===== config.mk =====
export PLATFORM = asap7
export DESIGN_NAME = frame_commit
export DESIGN_NICKNAME = d
export VERILOG_FILES = /design/src/rtl/cells_pkg.sv /design/src/rtl/frame_commit.sv
export SDC_FILE = /design/constraint.sdc
export NUM_CORES = 1
export LEC_CHECK = 0
export BUFFER_PORTS_ARGS = -buffer_cell BUFx2_ASAP7_75t_R
export CAP_MARGIN = 20
export CORE_ASPECT_RATIO = 0.9
export CORE_UTILIZATION = 30
export CORNER = TC
export DETAILED_ROUTE_END_ITERATION = 10
export PLACE_DENSITY_LB_ADDON = 0.15
export REMOVE_ABC_BUFFERS = 1
export SETUP_SLACK_MARGIN = 50.0
export SLEW_MARGIN = 20
export SYNTH_ARGS = -nofsm -noshare
export SYNTH_HDL_FRONTEND = slang
export SYNTH_SLANG_ARGS = --single-unit

===== constraint.sdc =====
# times in ps, capacitances in fF
create_clock -name clk_i -period 570 [get_ports clk_i]
set_input_delay 142.5 -clock clk_i [delete_from_list [all_inputs] [get_ports clk_i]]
set_output_delay 142.5 -clock clk_i [all_outputs]
set_load 1 [all_outputs]

===== src/rtl/cells_pkg.sv =====
// Cell-state encodings shared by the sand/water engine and the frame-commit pass,
// plus the state type of the commit FSM.
package cells_pkg;

  localparam logic [1:0] CELL_EMPTY = 2'b00;
  localparam logic [1:0] CELL_SAND  = 2'b01;
  localparam logic [1:0] CELL_WATER = 2'b10;

  typedef enum logic [1:0] {
    IDLE = 2'd0,
    COPY = 2'd1,
    DONE = 2'd2
  } commit_state_t;

endpackage


===== src/rtl/frame_commit.sv =====
// Copies the next-frame RAM into display VRAM while clearing the RAM behind it,
// and merges at most one pending user draw into empty cells on the way.
module frame_commit
  import cells_pkg::*;
#(
  parameter int ACTIVE_COLUMNS = 640,
  parameter int ACTIVE_ROWS    = 480,
  parameter int ADDR_WIDTH     = $clog2(ACTIVE_COLUMNS * ACTIVE_ROWS),
  parameter int DATA_WIDTH     = 2
) (
  input  logic                  clk_i,
  input  logic                  reset_i,
  input  logic                  start_i,
  input  logic [DATA_WIDTH-1:0] ram_rd_data_i,
  output logic [ADDR_WIDTH-1:0] ram_rd_address_o,
  output logic [ADDR_WIDTH-1:0] ram_wr_address_o,
  output logic [DATA_WIDTH-1:0] ram_wr_data_o,
  output logic                  ram_wr_en_o,
  output logic [ADDR_WIDTH-1:0] vram_wr_address_o,
  output logic [DATA_WIDTH-1:0] vram_wr_data_o,
  output logic                  vram_wr_en_o,
  input  logic                  draw_valid_i,
  input  logic [ADDR_WIDTH-1:0] draw_address_i,
  input  logic [DATA_WIDTH-1:0] draw_data_i,
  output logic                  draw_ready_o,
  output logic                  busy_o,
  output logic                  done_o
);

  localparam int                    CELLS     = ACTIVE_COLUMNS * ACTIVE_ROWS;
  localparam logic [ADDR_WIDTH-1:0] LAST_ADDR = ADDR_WIDTH'(CELLS - 1);
  localparam logic [ADDR_WIDTH:0]   CELLS_EXT = (ADDR_WIDTH + 1)'(CELLS);

  commit_state_t r_state;
  commit_state_t w_next_state;

  logic [ADDR_WIDTH-1:0] r_wr_ptr;
  logic [ADDR_WIDTH-1:0] r_rd_ptr;
  logic [ADDR_WIDTH-1:0] r_draw_addr;
  logic [DATA_WIDTH-1:0] r_draw_data;
  logic                  r_pending;

  logic w_last;
  logic w_draw_accept;
  logic w_draw_in_range;
  logic w_draw_hit;
  logic w_cell_empty;

  assign w_last          = (r_wr_ptr == LAST_ADDR);
  assign w_draw_accept   = draw_valid_i && !r_pending;
  assign w_draw_in_range = ({1'b0, draw_address_i} < CELLS_EXT);
  assign w_draw_hit      = (r_state == COPY) && r_pending && (r_wr_ptr == r_draw_addr);
  assign w_cell_empty    = (ram_rd_data_i == DATA_WIDTH'(CELL_EMPTY));
  assign draw_ready_o    = !r_pending;

  always_ff @(posedge clk_i or negedge reset_i) begin
    if (!reset_i) begin
      r_state <= IDLE;
    end else begin
      r_state <= w_next_state;
    end
  end

  // The read pointer wraps to 0 one cycle before the final write, so the last
  // COPY cycle already reads address 0 and neither pointer ever holds N.
  always_ff @(posedge clk_i or negedge reset_i) begin
    if (!reset_i) begin
      r_wr_ptr <= '0;
      r_rd_ptr <= '0;
    end else if ((r_state == IDLE) && start_i) begin
      r_wr_ptr <= '0;
      r_rd_ptr <= ADDR_WIDTH'(1);
    end else if (r_state == COPY) begin
      r_wr_ptr <= w_last ? '0 : r_wr_ptr + ADDR_WIDTH'(1);
      r_rd_ptr <= (r_rd_ptr == LAST_ADDR) ? '0 : r_rd_ptr + ADDR_WIDTH'(1);
    end
  end

  // A draw is consumed when its cell passes, whether it lands or is dropped.
  always_ff @(posedge clk_i or negedge reset_i) begin
    if (!reset_i) begin
      r_pending   <= 1'b0;
      r_draw_addr <= '0;
      r_draw_data <= '0;
    end else if (w_draw_accept) begin
      if (w_draw_in_range) begin
        r_pending   <= 1'b1;
        r_draw_addr <= draw_address_i;
        r_draw_data <= draw_data_i;
      end
    end else if (w_draw_hit) begin
      r_pending <= 1'b0;
    end
  end

  always_comb begin
    w_next_state      = r_state;
    ram_rd_address_o  = '0;
    ram_wr_address_o  = '0;
    ram_wr_data_o     = '0;
    ram_wr_en_o       = 1'b0;
    vram_wr_address_o = '0;
    vram_wr_data_o    = '0;
    vram_wr_en_o      = 1'b0;
    busy_o            = 1'b0;
    done_o            = 1'b0;

    unique case (r_state)
      IDLE: begin
        if (start_i) begin
          w_next_state = COPY;
        end
      end
      COPY: begin
        busy_o            = 1'b1;
        ram_rd_address_o  = r_rd_ptr;
        ram_wr_en_o       = 1'b1;
        ram_wr_address_o  = r_wr_ptr;
        vram_wr_en_o      = 1'b1;
        vram_wr_address_o = r_wr_ptr;
        vram_wr_data_o    = (w_draw_hit && w_cell_empty) ? r_draw_data : ram_rd_data_i;
        if (w_last) begin
          w_next_state = DONE;
        end
      end
      DONE: begin
        busy_o       = 1'b1;
        done_o       = 1'b1;
        w_next_state = IDLE;
      end
      default: begin
        w_next_state = IDLE;
      end
    endcase
  end

endmodule


===== asap7_excerpts/config.mk =====
# Excerpt of asap7/config.mk
# A value set with ?= is a default, which the design's own settings replace.
export DONT_USE_CELLS          = *x1p*_ASAP7* *xp*_ASAP7*
export DONT_USE_CELLS          += SDF* ICG*
export IO_PLACER_H             ?= M4
export IO_PLACER_V             ?= M5
export MIN_ROUTING_LAYER       ?= M2
export MIN_CLK_ROUTING_LAYER   ?= M4
export MAX_ROUTING_LAYER       ?= M7

===== asap7_excerpts/tech.lef =====
# Excerpt of asap7/lef/asap7_tech_1x_201209.lef
LAYER M2
  TYPE ROUTING ;
  DIRECTION HORIZONTAL ;
  WIDTH 0.018 ;
  PITCH 0.045 0.036 ;
END M2
LAYER M3
  TYPE ROUTING ;
  DIRECTION VERTICAL ;
  PITCH 0.036 ;
  WIDTH 0.018 ;
END M3
LAYER M4
  TYPE ROUTING ;
  DIRECTION HORIZONTAL ;
  PITCH 0.048 ;
  WIDTH 0.024 ;
END M4
LAYER M5
  TYPE ROUTING ;
  DIRECTION VERTICAL ;
  PITCH 0.048 ;
  WIDTH 0.024 ;
END M5
LAYER M6
  TYPE ROUTING ;
  DIRECTION HORIZONTAL ;
  PITCH 0.064 ;
  WIDTH 0.032 ;
END M6
LAYER M7
  TYPE ROUTING ;
  DIRECTION VERTICAL ;
  PITCH 0.064 ;
  WIDTH 0.032 ;
  TYPE ROUTING ;
  DIRECTION VERTICAL ;
END M7
# Excerpt of asap7/lef/asap7sc7p5t_28_R_1x_220121a.lef
SITE asap7sc7p5t
  CLASS CORE ;
  SIZE 0.054 BY 0.270 ;
END asap7sc7p5t

===== asap7_excerpts/setRC.tcl =====
# Excerpt of asap7/setRC.tcl
# Resistance in kohm and capacitance in fF, per um of wire. Final timing uses extracted values instead.
set_layer_rc -layer M2 -resistance 4.62311E-02 -capacitance 1.84542E-01
set_layer_rc -layer M3 -resistance 3.63251E-02 -capacitance 1.53955E-01
set_layer_rc -layer M4 -resistance 2.03083E-02 -capacitance 1.89434E-01
set_layer_rc -layer M5 -resistance 1.93005E-02 -capacitance 1.71593E-01
set_layer_rc -layer M6 -resistance 1.18619E-02 -capacitance 1.76146E-01
set_layer_rc -layer M7 -resistance 1.25311E-02 -capacitance 1.47030E-01
set_wire_rc -signal -resistance 3.23151E-02 -capacitance 1.73323E-01
set_wire_rc -clock -resistance 5.13971E-02 -capacitance 1.44549E-01

===== asap7_excerpts/cells.lib =====
/* Parts of the Liberty data used for synthesis and timing (excerpt, values as in the source).
   Cells: for some kinds of gate, the type with the most instances after synthesis of run 1. Some
   cells of the worst setup path after layout of run 1 are included. Some of that path's arcs have
   their delay table, with only the index points near the path's slews and loads. Of an arc's
   conditions, only those that set its delay on the path are kept. Further tables are examples, with
   their first few index points only. Units and nominal conditions, the same in each file, are given
   once. Other cells, attributes and tables are omitted. */
/* asap7/lib/NLDM/asap7sc7p5t_AO_RVT_TT_nldm_211120.lib.gz */
library (asap7sc7p5t_AO_RVT_TT_nldm_211120) {
  delay_model : table_lookup;
  capacitive_load_unit (1,ff);
  leakage_power_unit : "1pW";
  time_unit : "1ps";
  voltage_unit : "1V";
  nom_temperature : 25;
  nom_voltage : 0.7;
  operating_conditions (PVT_0P7V_25C) {
    process : 1;
    temperature : 25;
    voltage : 0.7;
  }
  lu_table_template (delay_template_7x7_x1) {
    variable_1 : input_net_transition;
    variable_2 : total_output_net_capacitance;
  }
  cell (AO32x1_ASAP7_75t_R) {
    area : 0.11664;
    pin (Y) {
      direction : output;
      function : "(A1 * A2 * A3) + (B1 * B2)";
      timing () {
        related_pin : "A1";
        timing_sense : positive_unate;
        timing_type : combinational;
        when : "(A2 * A3 * B1 * !B2)";
        cell_rise (delay_template_7x7_x1) {
          index_1 ("10, 20, 40");
          index_2 ("0.72, 1.44");
          values ( \
            "23.6547, 27.4155", \
            "26.7533, 30.5041", \
            "31.8499, 35.6731" \
          );
        }
      }
    }
    pin (A1) {
      direction : input;
      capacitance : 0.502399;
      rise_capacitance : 0.498511;
      fall_capacitance : 0.502399;
    }
    pin (A2) {
      direction : input;
      capacitance : 0.416872;
      rise_capacitance : 0.416872;
      fall_capacitance : 0.413182;
    }
    pin (A3) {
      direction : input;
      capacitance : 0.465327;
      rise_capacitance : 0.465327;
      fall_capacitance : 0.461051;
    }
    pin (B1) {
      direction : input;
      capacitance : 0.443051;
      rise_capacitance : 0.443051;
      fall_capacitance : 0.443037;
    }
    pin (B2) {
      direction : input;
      capacitance : 0.401133;
      rise_capacitance : 0.401133;
      fall_capacitance : 0.395474;
    }
  }
}
/* asap7/lib/NLDM/asap7sc7p5t_INVBUF_RVT_TT_nldm_220122.lib.gz */
library (asap7sc7p5t_INVBUF_RVT_TT_nldm_211120) {
  lu_table_template (delay_template_7x7_x1) {
    variable_1 : input_net_transition;
    variable_2 : total_output_net_capacitance;
  }
  cell (BUFx2_ASAP7_75t_R) {
    area : 0.0729;
    leakage_power () {
      value : 136.426;
    }
    pin (Y) {
      direction : output;
      function : "A";
      timing () {
        related_pin : "A";
        timing_sense : positive_unate;
        timing_type : combinational;
        cell_rise (delay_template_7x7_x1) {
          index_1 ("10, 20");
          index_2 ("1.44, 2.88, 5.76");
          values ( \
            "18.9382, 22.2233, 28.3809", \
            "22.2077, 25.515, 31.5351" \
          );
        }
      }
    }
    pin (A) {
      direction : input;
      capacitance : 0.534279;
      rise_capacitance : 0.534279;
      fall_capacitance : 0.53423;
    }
  }
  cell (INVx1_ASAP7_75t_R) {
    area : 0.04374;
    leakage_power () {
      value : 51.1588;
    }
    pin (Y) {
      direction : output;
      function : "!A";
    }
    pin (A) {
      direction : input;
      capacitance : 0.619928;
      rise_capacitance : 0.619928;
      fall_capacitance : 0.619647;
    }
  }
}
/* asap7/lib/NLDM/asap7sc7p5t_OA_RVT_TT_nldm_211120.lib.gz */
library (asap7sc7p5t_OA_RVT_TT_nldm_211120) {
  cell (OA21x2_ASAP7_75t_R) {
    area : 0.10206;
    leakage_power () {
      value : 177.822;
    }
    pin (Y) {
      direction : output;
      function : "(A1 * B) + (A2 * B)";
    }
    pin (A1) {
      direction : input;
      capacitance : 0.554684;
      rise_capacitance : 0.547145;
      fall_capacitance : 0.554684;
    }
    pin (A2) {
      direction : input;
      capacitance : 0.584891;
      rise_capacitance : 0.583924;
      fall_capacitance : 0.584891;
    }
    pin (B) {
      direction : input;
      capacitance : 0.572654;
      rise_capacitance : 0.572654;
      fall_capacitance : 0.565111;
    }
  }
}
/* asap7/lib/NLDM/asap7sc7p5t_SEQ_RVT_TT_nldm_220123.lib */
library (asap7sc7p5t_SEQ_RVT_TT_nldm_220123) {
  lu_table_template (delay_template_7x7) {
    variable_1 : input_net_transition;
    variable_2 : total_output_net_capacitance;
  }
  power_lut_template (passive_power_template_7x1) {
    variable_1 : input_transition_time;
  }
  cell (DFFASRHQNx1_ASAP7_75t_R) {
    area : 0.37908;
    leakage_power () {
      value : 288.555;
    }
    pin (QN) {
      direction : output;
      function : "IQN";
      timing () {
        related_pin : "CLK";
        timing_sense : non_unate;
        timing_type : rising_edge;
        cell_fall (delay_template_7x7) {
          index_1 ("20, 40");
          index_2 ("2.88, 5.76, 11.52");
          values ( \
            "72.3062, 85.7377, 107.359", \
            "77.9739, 91.4094, 113.046" \
          );
        }
      }
    }
    pin (CLK) {
      direction : input;
      capacitance : 0.462899;
      rise_capacitance : 0.462899;
      fall_capacitance : 0.461096;
      internal_power () {
        when : "(!D * !RESETN * !SETN * !QN)";
        rise_power (passive_power_template_7x1) {
          index_1 ("5, 10");
          values ( \
            "0.267014, 0.264108" \
          );
        }
      }
    }
    pin (D) {
      direction : input;
      capacitance : 0.561679;
      rise_capacitance : 0.561679;
      fall_capacitance : 0.558755;
    }
    pin (RESETN) {
      direction : input;
      capacitance : 0.73979;
      rise_capacitance : 0.73979;
      fall_capacitance : 0.737324;
    }
    pin (SETN) {
      direction : input;
      capacitance : 1.07945;
      rise_capacitance : 1.07724;
      fall_capacitance : 1.07945;
    }
    ff (IQN,IQNN) {
      clear : "!SETN";
      clocked_on : "CLK";
      next_state : "!D";
      preset : "!RESETN";
    }
  }
}
/* asap7/lib/NLDM/asap7sc7p5t_SIMPLE_RVT_TT_nldm_211120.lib.gz */
library (asap7sc7p5t_SIMPLE_RVT_TT_nldm_211120) {
  lu_table_template (delay_template_7x7_x1) {
    variable_1 : input_net_transition;
    variable_2 : total_output_net_capacitance;
  }
  cell (AND3x1_ASAP7_75t_R) {
    area : 0.08748;
    leakage_power () {
      value : 100.76;
    }
    pin (Y) {
      direction : output;
      function : "(A * B * C)";
    }
    pin (A) {
      direction : input;
      capacitance : 0.589755;
      rise_capacitance : 0.589102;
      fall_capacitance : 0.589755;
    }
    pin (B) {
      direction : input;
      capacitance : 0.553015;
      rise_capacitance : 0.553015;
      fall_capacitance : 0.541101;
    }
    pin (C) {
      direction : input;
      capacitance : 0.55229;
      rise_capacitance : 0.55229;
      fall_capacitance : 0.539277;
    }
  }
  cell (AND4x1_ASAP7_75t_R) {
    area : 0.10206;
    pin (Y) {
      direction : output;
      function : "(A * B * C * D)";
      timing () {
        related_pin : "B";
        timing_sense : positive_unate;
        timing_type : combinational;
        cell_rise (delay_template_7x7_x1) {
          index_1 ("5, 10, 20, 40");
          index_2 ("0.72, 1.44");
          values ( \
            "27.9987, 32.177", \
            "29.0644, 33.2194", \
            "31.2459, 35.3909", \
            "35.6354, 39.8292" \
          );
        }
      }
    }
    pin (A) {
      direction : input;
      capacitance : 0.59462;
      rise_capacitance : 0.593463;
      fall_capacitance : 0.59462;
    }
    pin (B) {
      direction : input;
      capacitance : 0.552521;
      rise_capacitance : 0.552521;
      fall_capacitance : 0.541169;
    }
    pin (C) {
      direction : input;
      capacitance : 0.549304;
      rise_capacitance : 0.549304;
      fall_capacitance : 0.53609;
    }
    pin (D) {
      direction : input;
      capacitance : 0.567779;
      rise_capacitance : 0.567779;
      fall_capacitance : 0.554802;
    }
  }
  cell (XNOR2x2_ASAP7_75t_R) {
    area : 0.16038;
    pin (Y) {
      direction : output;
      function : "(A * B) + (!A * !B)";
      timing () {
        related_pin : "B";
        timing_sense : negative_unate;
        timing_type : combinational;
        when : "!A";
        cell_rise (delay_template_7x7_x1) {
          index_1 ("40, 80, 160");
          index_2 ("1.44, 2.88");
          values ( \
            "37.669, 40.9712", \
            "44.5061, 47.8157", \
            "53.7529, 57.0743" \
          );
        }
      }
    }
    pin (A) {
      direction : input;
      capacitance : 0.972655;
      rise_capacitance : 0.968393;
      fall_capacitance : 0.972655;
    }
    pin (B) {
      direction : input;
      capacitance : 0.940348;
      rise_capacitance : 0.940348;
      fall_capacitance : 0.83577;
    }
  }
}

# Yosys cells after proc, flatten, opt, wreduce, memory -nomap -nowiden
# Index checks and enable logic that the tools add are counted.
# Widths: inputs -> output; s select.
[word_totals]
ff_bits = 62
inputBits = 27
output_inout_bits = 66
[op_classes]
reduce_logical = 14
eq_ne = 8
magnitude_cmp = 1
n_addsub = 2
mux = 19
[ops]
columns = ["op", "count"]
rows = [
  ["$mux 19", 8],
  ["$add 19x1->19 const B", 2],
  ["$eq 19x19->1 const B", 2],
  ["$eq 19x19->1", 1],
  ["$lt 19x19->1 const B", 1],
  ["$mux 2", 4],
  ["$mux 1", 6],
  ["$reduce_and 2->1", 3],
  ["$logic_and 1x1->1", 5],
  ["$logic_not 2->1", 2],
  ["$ne 2x2->1 const B", 2],
  ["$pmux 2 s2", 1],
  ["$reduce_bool 2->1", 2],
  ["$eq 2x1->1 const B", 1],
  ["$eq 2x2->1 const B", 1],
  ["$ne 2x1->1 const B", 1],
  ["$reduce_or 2->1", 1],
  ["$logic_not 1->1", 1],
]

# Longest topological paths before layout
# Gate-level depths: netlist of run 1.
[logic_depth]
word_depth = 6
depth_mapped = 7

# Least setup slack after synthesis of run 1
# No wires, ideal clock.
[synth_timing]
path_kind = "reg-to-output"
start = "register r_state[0]"
end = "output vram_wr_data_o[0]"
setup_slack_ps = 161.0
arrival_time_ps = 266.5
path_stages_with_launch = 7
cell_sequence = "DFFASRHQNx1 > INVx1 > NAND2x1 > INVx1 > BUFx2 > BUFx2 > AO32x1"
[synth_via]
elab_chain_cells = 6
[synth_rtl]
columns = ["element", "line", "text"]
rows = [
  ["from (decl)", "frame_commit.sv:34", "commit_state_t r_state;"],
  ["from (signal assigned)", "frame_commit.sv:60", "r_state <= w_next_state;"],
  ["$eq 2x1->1 *", "frame_commit.sv:52, frame_commit.sv:108", ""],
  ["$logic_and 1x1->1 (2 in a row)", "frame_commit.sv:52", "assign w_draw_hit = (r_state == COPY) && r_pending && (r_wr_ptr == r_draw_addr);"],
  ["$logic_and 1x1->1", "frame_commit.sv:121", "vram_wr_data_o = (w_draw_hit && w_cell_empty) ? r_draw_data : ram_rd_data_i;"],
  ["$mux 2", "frame_commit.sv:121", ""],
  ["$mux 2 *", "frame_commit.sv:108", "unique case (r_state)"],
  ["to (decl)", "frame_commit.sv:20", "output logic [DATA_WIDTH-1:0] vram_wr_data_o,"],
]
# Mark *: on every way between the ends. The rest lies on a longest branch, timed or not.

# Worst setup path in the final report of run 1
[layout_timing]
start = "register r_wr_ptr[7]"
end = "output vram_wr_data_o[0]"
[layout_via]
elab_chain_cells = 5
[layout_rtl]
columns = ["element", "line", "text"]
rows = [
  ["from (decl)", "frame_commit.sv:37", "logic [ADDR_WIDTH-1:0] r_wr_ptr;"],
  ["from (signal assigned)", "frame_commit.sv:74", "r_wr_ptr <= w_last ? '0 : r_wr_ptr + ADDR_WIDTH'(1);"],
  ["$eq 19x19->1", "frame_commit.sv:52", ""],
  ["$logic_and 1x1->1", "frame_commit.sv:52", ""],
  ["$logic_and 1x1->1", "frame_commit.sv:121", ""],
  ["$mux 2", "frame_commit.sv:121", ""],
  ["$mux 2", "frame_commit.sv:108", ""],
]
# Every way passes these cells.

# The excerpt's cells in the synthesized netlist of run 1
[synth_cells_by_type]
columns = ["lib_cell", "count", "area_um2"]
rows = [
  ["DFFASRHQNx1", 62, 23.503],
  ["BUFx2", 44, 3.208],
  ["AND3x1", 41, 3.587],
  ["INVx1", 40, 1.750],
  ["OA21x2", 37, 3.776],
  ["XNOR2x2", 18, 2.887],
  ["AO32x1", 4, 0.467],
  ["AND4x1", 4, 0.408],
  ["types not in the excerpt (25)", 181, 17.686],
  ["total", 431, 57.270],
]

# Worst setup path after layout of run 1, arc by arc
# Loads are pin plus wire capacitance. Wire resistance can move a delay away from a plain table lookup.
[layout_path_start]
path_kind = "reg-to-output"
launch_clock_arrival_ps = 62.1
[layout_arcs]
columns = ["lib_cell", "pins", "edge_in_out", "input_wire_delay_ps", "in_slew_ps", "fanout", "load_fF", "arc_delay_ps"]
rows = [
  ["DFFASRHQNx1", "CLK to QN", "rise to fall", 0.0, 21.6, 9, 7.58, 92.7],
  ["XNOR2x2", "B to Y", "fall to rise", 0.4, 70.7, 1, 0.83, 41.5],
  ["AND4x1", "B to Y", "rise to rise", 0.1, 11.7, 1, 0.72, 29.4],
  ["AND5x1", "A to Y", "rise to rise", 0.1, 14.4, 1, 0.78, 36.8],
  ["AND5x1", "A to Y", "rise to rise", 0.1, 16.9, 3, 3.19, 47.0],
  ["AO32x1", "A1 to Y", "rise to rise", 0.7, 37.8, 1, 0.70, 31.2],
  ["BUFx2", "A to Y", "rise to rise", 0.1, 15.1, 1, 1.19, 20.0],
]
[layout_path_end]
arrival_time_ps = 362.3
t_required_ps = 427.5
setup_slack_ps = 65.2

==> metrics.cfg, run 1 <==
[status]
status=finished, final reports clean

[sta]
period_needed_ps=505
finalMaxSlewViolations=0
skew_ps=3.60
hold_violations=0
relSlewSlack=0.533
fin_crit_sh=0.886
rsz0062_at_grt=false
setup_viol=0
max_freq_mhz=1980
tightest_slew_ps=149

[cts]
path_clk_slew_ps=22
cts_made_buffers=9
clk_latency_ps=63
cts_max_path_buffers=2
htree_levels=3
holdBufCountCts=0
root_buffer=BUFx4
cts.sinks=62
cts_tree=done
post-cts-setup-buffers=0
cts_resized=0

[global_route]
gr-total-overflow=0
grt_use_total=0.0654
grt_max_degree=48
grt_pass1_wl_um=2080
grt_pass1_vias=3955

[worst_setup_path]
cp_data_arrival_time_ps=362
reg2reg_depth=5
rr_endpoint=r_wr_ptr[13]
reg2reg_slack_ps=239
cp_top_family=simple AND/OR/NAND/NOR gates
critPathKind=reg -> out
path_max_fanout=9
worstReg2RegStart=r_wr_ptr[7]
required_ps=428
cp_slowest_stage_delay_ps=93
crit_path_end=vram_wr_data_o[0]
cp_slowest_cell=DFFASRHQNx1
cp_num_cells=6
cp_num_buf_inv=1
crit_path_cell_trace=XNOR2x2, AND4x1, AND5x1, AND5x1, AO32x1, BUFx2
start_kind=register
crit_start=r_wr_ptr[7]
cpMostUsedCell=AND5x1
end_kind=output pin

[logic_synthesis]
ys_types=33
synthCells=431
syn_area_um2=57.3
syn_area_per_cell_um2=0.133
synth_flop_cell=DFFASRHQNx1
yosysSeqAreaShare=0.410
yosys.area.top_type=DFFASRHQNx1
synthTopCellsByCount=62 x DFFASRHQNx1, 44 x BUFx2, 41 x AND3x1
synth.yosys.warnings=1
netlist_top_cells_area=DFFASRHQNx1 41%, OA21x2 6.6%, AND3x1 6.3%
yosysMostFrequentCell=DFFASRHQNx1
netlist.area_leader.share=0.410
async_reset_ff_frac=1.00
synth_seq_cells=62

[drt]
vias_per_cell=6.61
drt_iter0_markers=67
drc_errors=0
ant_nets=0
wire_per_inst_um=2.02
first_pass_iters=4
via_count=4342
wl_m3_um=599
drt-total-wl_um=1330
route.m4.wl_um=104
m2_length_um=588

[flow_run]
drv_cap=0

[power]
power.total_uw=324
peakVddDrop_uv=1280
p_leak_nw=58.5
p_per_area_nw_per_um2=4710

[place]
dp_hpwl_um=953
portBuffers=90
globalplace.congestion=0.544
place_inst=639

[min_path]
hp-start=r_wr_ptr[5]
worst_hold_path_type=reg -> reg

[floorplan]
rows=48
die-width_um=16.6
core_area_um2=188
die_area_um2=250
start_util=0.304
die_h_um=15.1
io_pins=93

[cells_and_area]
drive_above_1_share=0.355
fin_nets=583
area_growth_syn_to_layout_pct=20.1
antenna_cells=0
nFillCells=982
stdcell_count=657

## cell usage in the layout (no fill, tap or decap), types with 8 or more instances in the layout
cell type and count:
AND3x1 41, TIEHIx1 62, OR2x2 13, BUFx4 9, DFFASRHQNx1 62, XNOR2x2 18
NAND2x1 27, OA211x2 8, OR3x1 23, OAI21x1 13, NOR2x1 20, INVx1 40
AO21x1 33, BUFx2 91, OA21x2 37, OR4x1 16
## how the worst min path moves through the flow
stage                              to  slack [ps]  cells after the start
after floorplan           r_wr_ptr[5]          62                      1
after global placement    r_wr_ptr[5]          67                      1
after detailed placement  r_wr_ptr[5]          67                      1
after CTS                 r_wr_ptr[5]          66                      1
after global routing      r_rd_ptr[2]          65                      1
final                     r_wr_ptr[5]          67                      1
## routing by layer
metal  vias to the layer above  GRT usage  part of all wire
M2                        2407      0.155              0.44
M1                        1646          -                 -
M7                           -          0                 0
M5                           0     0.0173             0.028
M3                         241      0.121              0.45
M6                           0          0                 0
M4                          48     0.0273             0.078
## registers in the layout, summed over array words and instances, names as in the netlist
register     cells
r_state          2
r_wr_ptr        19
r_draw_addr     19
r_pending        1
r_draw_data      2
r_rd_ptr        19
## where the power goes
group / internal (mW) / switching (mW) / leakage (nW)
Combinational: 0.0511 / 0.0455 / 45.8
Clock: 0.0478 / 0.0510 / 2.14
Sequential: 0.109 / 0.0200 / 10.5
Total: 0.208 / 0.116 / 58.5
## layout make-up
type	count	area (um^2)	share of cell area
clock buffer	12	1.40	0.0204
clock inverter	4	0.335	0.00488
inverter	40	1.75	0.0254
multi-input combinational	280	28.4	0.413
sequential	62	23.5	0.342
tap	96	2.80	0.0407
tie	64	2.80	0.0407
timing repair buffer	99	7.81	0.114
## cell families after synthesis
kind of cell | Yosys count | share of synthesized area
xor+xnor | 19 | 0.0532
simple gates | 154 | 0.245
flops | 62 | 0.410
compound gates | 107 | 0.197
other cells | 2 | 0.00153
buf+inv | 87 | 0.0927
## metrics by stage
stage / hold WS [ps] / utilization / setup slack (ps) / cell area (um^2) / setup TNS, ps
final: 66.6 / 0.365 / 65.2 / 68.8 / 0
after global routing: 65.1 / 0.365 / 51.3 / 68.8 / 0
after CTS: 66.2 / 0.362 / 63.6 / 68.1 / 0
after detailed placement: 66.9 / 0.353 / 138 / 66.4 / 0
after global placement: 66.6 / 0.353 / 140 / 66.4 / 0
after floorplan: 61.8 / - / -164 / 56.4 / -497
Power figures use the tool's default switching activity.
==> run 2: changes to the inputs <==
==> constraint.sdc (replaced) <==
# times in ps, capacitances in fF
create_clock -name clk_i -period 475 [get_ports clk_i]
set_input_delay 118.75 -clock clk_i [delete_from_list [all_inputs] [get_ports clk_i]]
set_output_delay 118.75 -clock clk_i [all_outputs]
set_load 1 [all_outputs]
==> run 2 against run 1 <==
Effect of this change:
- clock power grew 26%
- hold slack better by 0.52 ps
- first-iteration DRC count up 100%
==> metrics.cfg, run 2 (synthesized netlist as in run 1, its figures left out) <==
[place]
dp_hpwl_um=965  ; +1.3%
placed_cell_area_um2=66.6  ; +0.31%
globalplace.congestion=0.543  ; -0.29%
portBuffers=90  ; unchanged
place_inst=640  ; +0.16%

[sta]
period_needed_ps=431
max_freq_mhz=2320
finalMaxSlewViolations=0  ; unchanged
setup_viol=0  ; unchanged
rsz0062_at_grt=true
relSlewSlack=0.375  ; -0.158
hold_violations=0  ; unchanged
tightest_slew_ps=200  ; +50.5 ps
skew_ps=4.30  ; +0.700 ps
fin_crit_sh=0.908

[worst_setup_path]
end_kind=output pin
required_ps=356  ; -71 ps
critPathKind=reg -> out
start_kind=register
cp_data_arrival_time_ps=313  ; -50 ps
path_max_fanout=3  ; -6

[cts]
root_buffer=BUFx4
cts_tree=done
holdBufCountCts=0  ; unchanged
htree_levels=3  ; unchanged
cts.sinks=62  ; unchanged
path_clk_slew_ps=22  ; about the same
cts_made_buffers=9  ; unchanged
cts_max_path_buffers=2  ; unchanged
clk_latency_ps=63  ; about the same

[power]
p_leak_nw=60.9  ; +4.1%
p_per_area_nw_per_um2=5690  ; +21%
peakVddDrop_uv=1470  ; +14%

[drt]
wire_per_inst_um=2.03  ; +0.20%
drt-total-wl_um=1360  ; +1.9%
m2_length_um=607  ; +3.2%
via_count=4404  ; +1.4%
vias_per_cell=6.59  ; -0.24%
route.m4.wl_um=102  ; -1.9%
wl_m3_um=602  ; +0.50%
ant_nets=0  ; unchanged
first_pass_iters=4  ; unchanged
drt_iter0_markers=134  ; +100%
drc_errors=0  ; unchanged

[cells_and_area]
area_growth_syn_to_layout_pct=21.8
stdcell_count=668  ; +1.7%
final_common_cell=BUFx2
antenna_cells=0  ; unchanged
seqCellArea_um2=23.5  ; unchanged
fin_area_um2=69.8  ; +1.4%
fin_nets=595  ; +2.1%
reg.largest.list=r_draw_addr (19), r_rd_ptr (19), r_wr_ptr (19)
multi_input_area_um2=28.5  ; +0.62%
nFillCells=980  ; -0.20%
drive_above_1_share=0.369  ; +0.0142
layout_common_cells=88 x BUFx2, 62 x DFFASRHQNx1, 62 x TIEHIx1, 41 x AND3x1, 40 x INVx1

[floorplan]
die_area_um2=250  ; unchanged
core_area_um2=188  ; unchanged
rows=48  ; unchanged
die_h_um=15.1  ; unchanged
io_pins=93  ; unchanged
start_util=0.304  ; unchanged
die-width_um=16.6  ; unchanged

[global_route]
grt_pass1_wl_um=2100  ; +0.96%
grt_pass1_vias=3984  ; +0.73%
grt_max_degree=44  ; -8.3%
grt_use_total=0.0660  ; +0.000558
gr-total-overflow=0  ; unchanged

[status]
status=finished, final reports clean

[flow_run]
drv_cap=0  ; unchanged

[min_path]
worst_hold_path_type=reg -> reg

run 2: cell types whose count changed in the layout (fill, tap and decap cells not counted):
cell	before	now
AND5x2	0	1
BUFx16f	2	0
INVx3	1	2
AND5x1	2	1
INVx4	3	0
BUFx8	0	2
BUFx3	7	21
BUFx2	91	88
BUFx6f	0	2
run 2: cell type report:
type,count,area share
Timing Repair Buffer,111,0.122
Multi-Input combinational cell,280,0.409
Inverter,40,0.0251
Clock inverter,2,0.00209
Sequential cell,62,0.337
Tap cell,96,0.0401
Tie cell,64,0.0401
Clock buffer,13,0.0240
run 2: timing repair:
| action | 4_1_cts | 5_1_grt |
|---|---|---|
| pin swaps | 4 | 0 |
| setup buffers | 2 | 11 |
| gates cloned | 0 | 0 |
| setup endpoints to repair | 2 | 2 |
| resized for setup | 3 | 0 |
run 2: worst max-delay path, stage by stage, from the launching register on:
cell and delay (ps):
DFFASRHQNx1 67, XNOR2x2 34, AND4x1 28, AND5x1 38, AND5x2 37, AO32x1 26
BUFx3 18
run 2: path summary, 6_finish.rpt:
kind | startpoint | to | slack [ps] | cells after the start
max | r_wr_ptr[18] | vram_wr_data_o[1] | 44 | 6
min | r_wr_ptr[3] | r_wr_ptr[3] | 67 | 1
max reg2reg | r_wr_ptr[0] | r_wr_ptr[16] | 142 | 5
min reg2reg | r_wr_ptr[3] | r_wr_ptr[3] | 67 | 1
max in group asynchronous | reset_i | r_wr_ptr[12] | 268 | 2
min in group asynchronous | reset_i | r_rd_ptr[8] | 85 | 1
run 2: routing by layer:
metal | track usage | vias up | part of all wire
M1 | - | 1669 | -
M5 | 0.0194 | 0 | 0.031
M4 | 0.0255 | 45 | 0.075
M3 | 0.116 | 234 | 0.44
M7 | 0 | - | 0
M2 | 0.163 | 2456 | 0.45
M6 | 0 | 0 | 0
run 2: through the flow:
step / hold slack (ps) / setup WS, ps / total power [mW] / setup TNS [ps] / utilization
floorplan: 61.8 / -235 / 0.232 / -2681 / -
global placement: 66.1 / 76.0 / 0.273 / 0 / 0.354
detailed placement: 66.5 / 75.1 / 0.275 / 0 / 0.354
CTS: 66.5 / 29.7 / 0.400 / 0 / 0.365
global route: 68.8 / 33.8 / 0.413 / 0 / 0.371
finish: 67.2 / 43.6 / 0.397 / 0 / 0.371
run 2: where the power goes:
part	internal, mW	leakage, nW	switching (mW)	total, mW
sequential	0.131	10.5	0.0221	0.153
clock	0.0671	2.32	0.0566	0.124
combinational	0.0623	48.0	0.0579	0.120
==> run 3: changes to the inputs <==
--- a/config.mk
+++ b/config.mk
@@ -11,7 +11,6 @@
 export CORE_UTILIZATION = 30
 export CORNER = TC
 export DETAILED_ROUTE_END_ITERATION = 10
-export PLACE_DENSITY_LB_ADDON = 0.15
 export REMOVE_ABC_BUFFERS = 1
 export SETUP_SLACK_MARGIN = 50.0
 export SLEW_MARGIN = 20
==> run 3 against run 2 <==
Effect of this change:
- sequential power hardly changed
- largest power group unchanged
- clock skew is 0.63 ps lower
- final area stayed put
==> metrics.cfg, run 3 (synthesized netlist as in run 1, its figures left out) <==
[sta]
tightest_slew_ps=143  ; -56.4 ps
rsz0062_at_grt=true
hold_slack_ps=59.2  ; -7.95 ps
finalMaxSlewViolations=0  ; unchanged
skew_ps=3.66  ; -0.634 ps
relSlewSlack=0.552  ; +0.176
fin_crit_sh=0.910  ; +0.00176
fin_tns_setup_ps=0  ; unchanged
finalWorstSetupSlack_ps=42.7  ; -0.835 ps
setup_viol=0  ; unchanged
hold_violations=0  ; unchanged
period_needed_ps=432  ; +0.835 ps
max_freq_mhz=2310  ; -0.19%

[cts]
clk_latency_ps=63  ; about the same
holdBufCountCts=0  ; unchanged
path_clk_slew_ps=21  ; about the same
htree_levels=3  ; unchanged
cts.sinks=62  ; unchanged
cts_made_buffers=9  ; unchanged
cts_tree=done
cts_max_path_buffers=2  ; unchanged
root_buffer=BUFx4

[place]
dp_hpwl_um=961  ; -0.42%
portBuffers=90  ; unchanged
placed_cell_area_um2=66.7  ; +0.22%
dp_slack_ps=82.3  ; +7.16 ps
globalplace.congestion=0.559  ; +3.0%

[worst_setup_path]
start_kind=register
critPathKind=reg -> out
cp_top_family=simple AND/OR/NAND/NOR gates
crit_path_cell_trace=XNOR2x2, AND4x1, AND5x1, AND5x2, AO32x1, BUFx3
cp_num_cells=6  ; unchanged
crit_path_end=vram_wr_data_o[1]
cp_num_buf_inv=1  ; unchanged
path_max_fanout=3  ; unchanged
cp_slowest_cell=DFFASRHQNx1
reg2reg_slack_ps=140  ; -2 ps
worstReg2RegStart=r_wr_ptr[1]
cp_data_arrival_time_ps=314  ; about the same
required_ps=356  ; about the same
rr_endpoint=r_wr_ptr[13]
end_kind=output pin
cp_slowest_stage_delay_ps=67  ; about the same
crit_start=r_wr_ptr[12]
reg2reg_depth=5  ; unchanged

[cells_and_area]
antenna_cells=0  ; unchanged
reg.largest.list=r_draw_addr (19), r_rd_ptr (19), r_wr_ptr (19)
final_common_cell=BUFx2
area_growth_syn_to_layout_pct=21.8  ; unchanged
drive_above_1_share=0.370  ; +0.000646
final_util=0.371  ; unchanged
nFillCells=956  ; -2.4%
fin_area_um2=69.8  ; unchanged
layout_common_cells=89 x BUFx2, 62 x DFFASRHQNx1, 62 x TIEHIx1, 41 x AND3x1, 40 x INVx1
fin_nets=593  ; -0.34%

[global_route]
grt_pass1_wl_um=2080  ; -1.1%
grt_pass1_vias=4064  ; +2.0%
gr-total-overflow=0  ; unchanged
grt_max_degree=49  ; +11%
grt_use_total=0.0649  ; -0.00113

[floorplan]
io_pins=93  ; unchanged
core_area_um2=188  ; unchanged
die_h_um=15.1  ; unchanged
rows=48  ; unchanged
start_util=0.304  ; unchanged
die_area_um2=250  ; unchanged
die-width_um=16.6  ; unchanged

[power]
peakVddDrop_uv=1850  ; +26%
p_per_area_nw_per_um2=5690  ; +0.10%
p_leak_nw=60.8  ; -0.11%

[drt]
vias_per_cell=6.60  ; +0.10%
drt_iter0_markers=92  ; -31%
drc_errors=0  ; unchanged
drt-total-wl_um=1340  ; -1.1%
wire_per_inst_um=2.01  ; -0.96%
first_pass_iters=4  ; unchanged
ant_nets=0  ; unchanged
via_count=4402  ; -0.045%

[status]
status=finished, final reports clean

[min_path]
worst_hold_path_type=in -> async

[flow_run]
drv_cap=0  ; unchanged

-- run 3: layout make-up --
class | count | area [um^2] | area share
Clock buffer | 14 | 1.72 | 0.0247
Timing Repair Buffer | 109 | 8.49 | 0.122
Clock inverter | 2 | 0.146 | 0.00209
Inverter | 40 | 1.75 | 0.0251
Multi-Input combinational cell | 280 | 28.6 | 0.409
Tie cell | 64 | 2.80 | 0.0401
Tap cell | 96 | 2.80 | 0.0401
Sequential cell | 62 | 23.5 | 0.337
-- run 3: repair_timing --
item                       CTS  global route
setup endpoints to repair    2             2
pin swaps                    3             0
setup buffers                9             1
resized for setup            3             3
-- run 3: worst min-delay path by stage --
stage / from / endpoint / slack (ps) / cells after the start
finish: reset_i / r_draw_addr[6] / 59 / 1
global route: reset_i / r_draw_addr[6] / 58 / 1
CTS: reset_i / r_draw_addr[6] / 59 / 1
detailed placement: r_wr_ptr[3] / r_wr_ptr[3] / 66 / 1
global placement: r_wr_ptr[3] / r_wr_ptr[3] / 65 / 1
floorplan: r_wr_ptr[5] / r_wr_ptr[5] / 62 / 1
-- run 3: layer usage --
metal | global-route usage | up-vias | routed length (um)
M7 | 0 | - | 0
M6 | 0 | 0 | 0
M5 | 0.0178 | 0 | 41
M4 | 0.0266 | 52 | 132
M3 | 0.121 | 282 | 619
M2 | 0.153 | 2402 | 545
M1 | - | 1666 | -
-- run 3: through the flow --
stage,power [mW],cells
after CTS,0.400,666
after global placement,0.274,641
final,0.397,667
after detailed placement,0.275,641
after floorplan,0.232,446
after global routing,0.413,667
-- run 3: power by group --
part	internal (mW)	switching [mW]	total (mW)
clock	0.0673	0.0572	0.125
combinational	0.0624	0.0577	0.120
sequential	0.131	0.0218	0.152
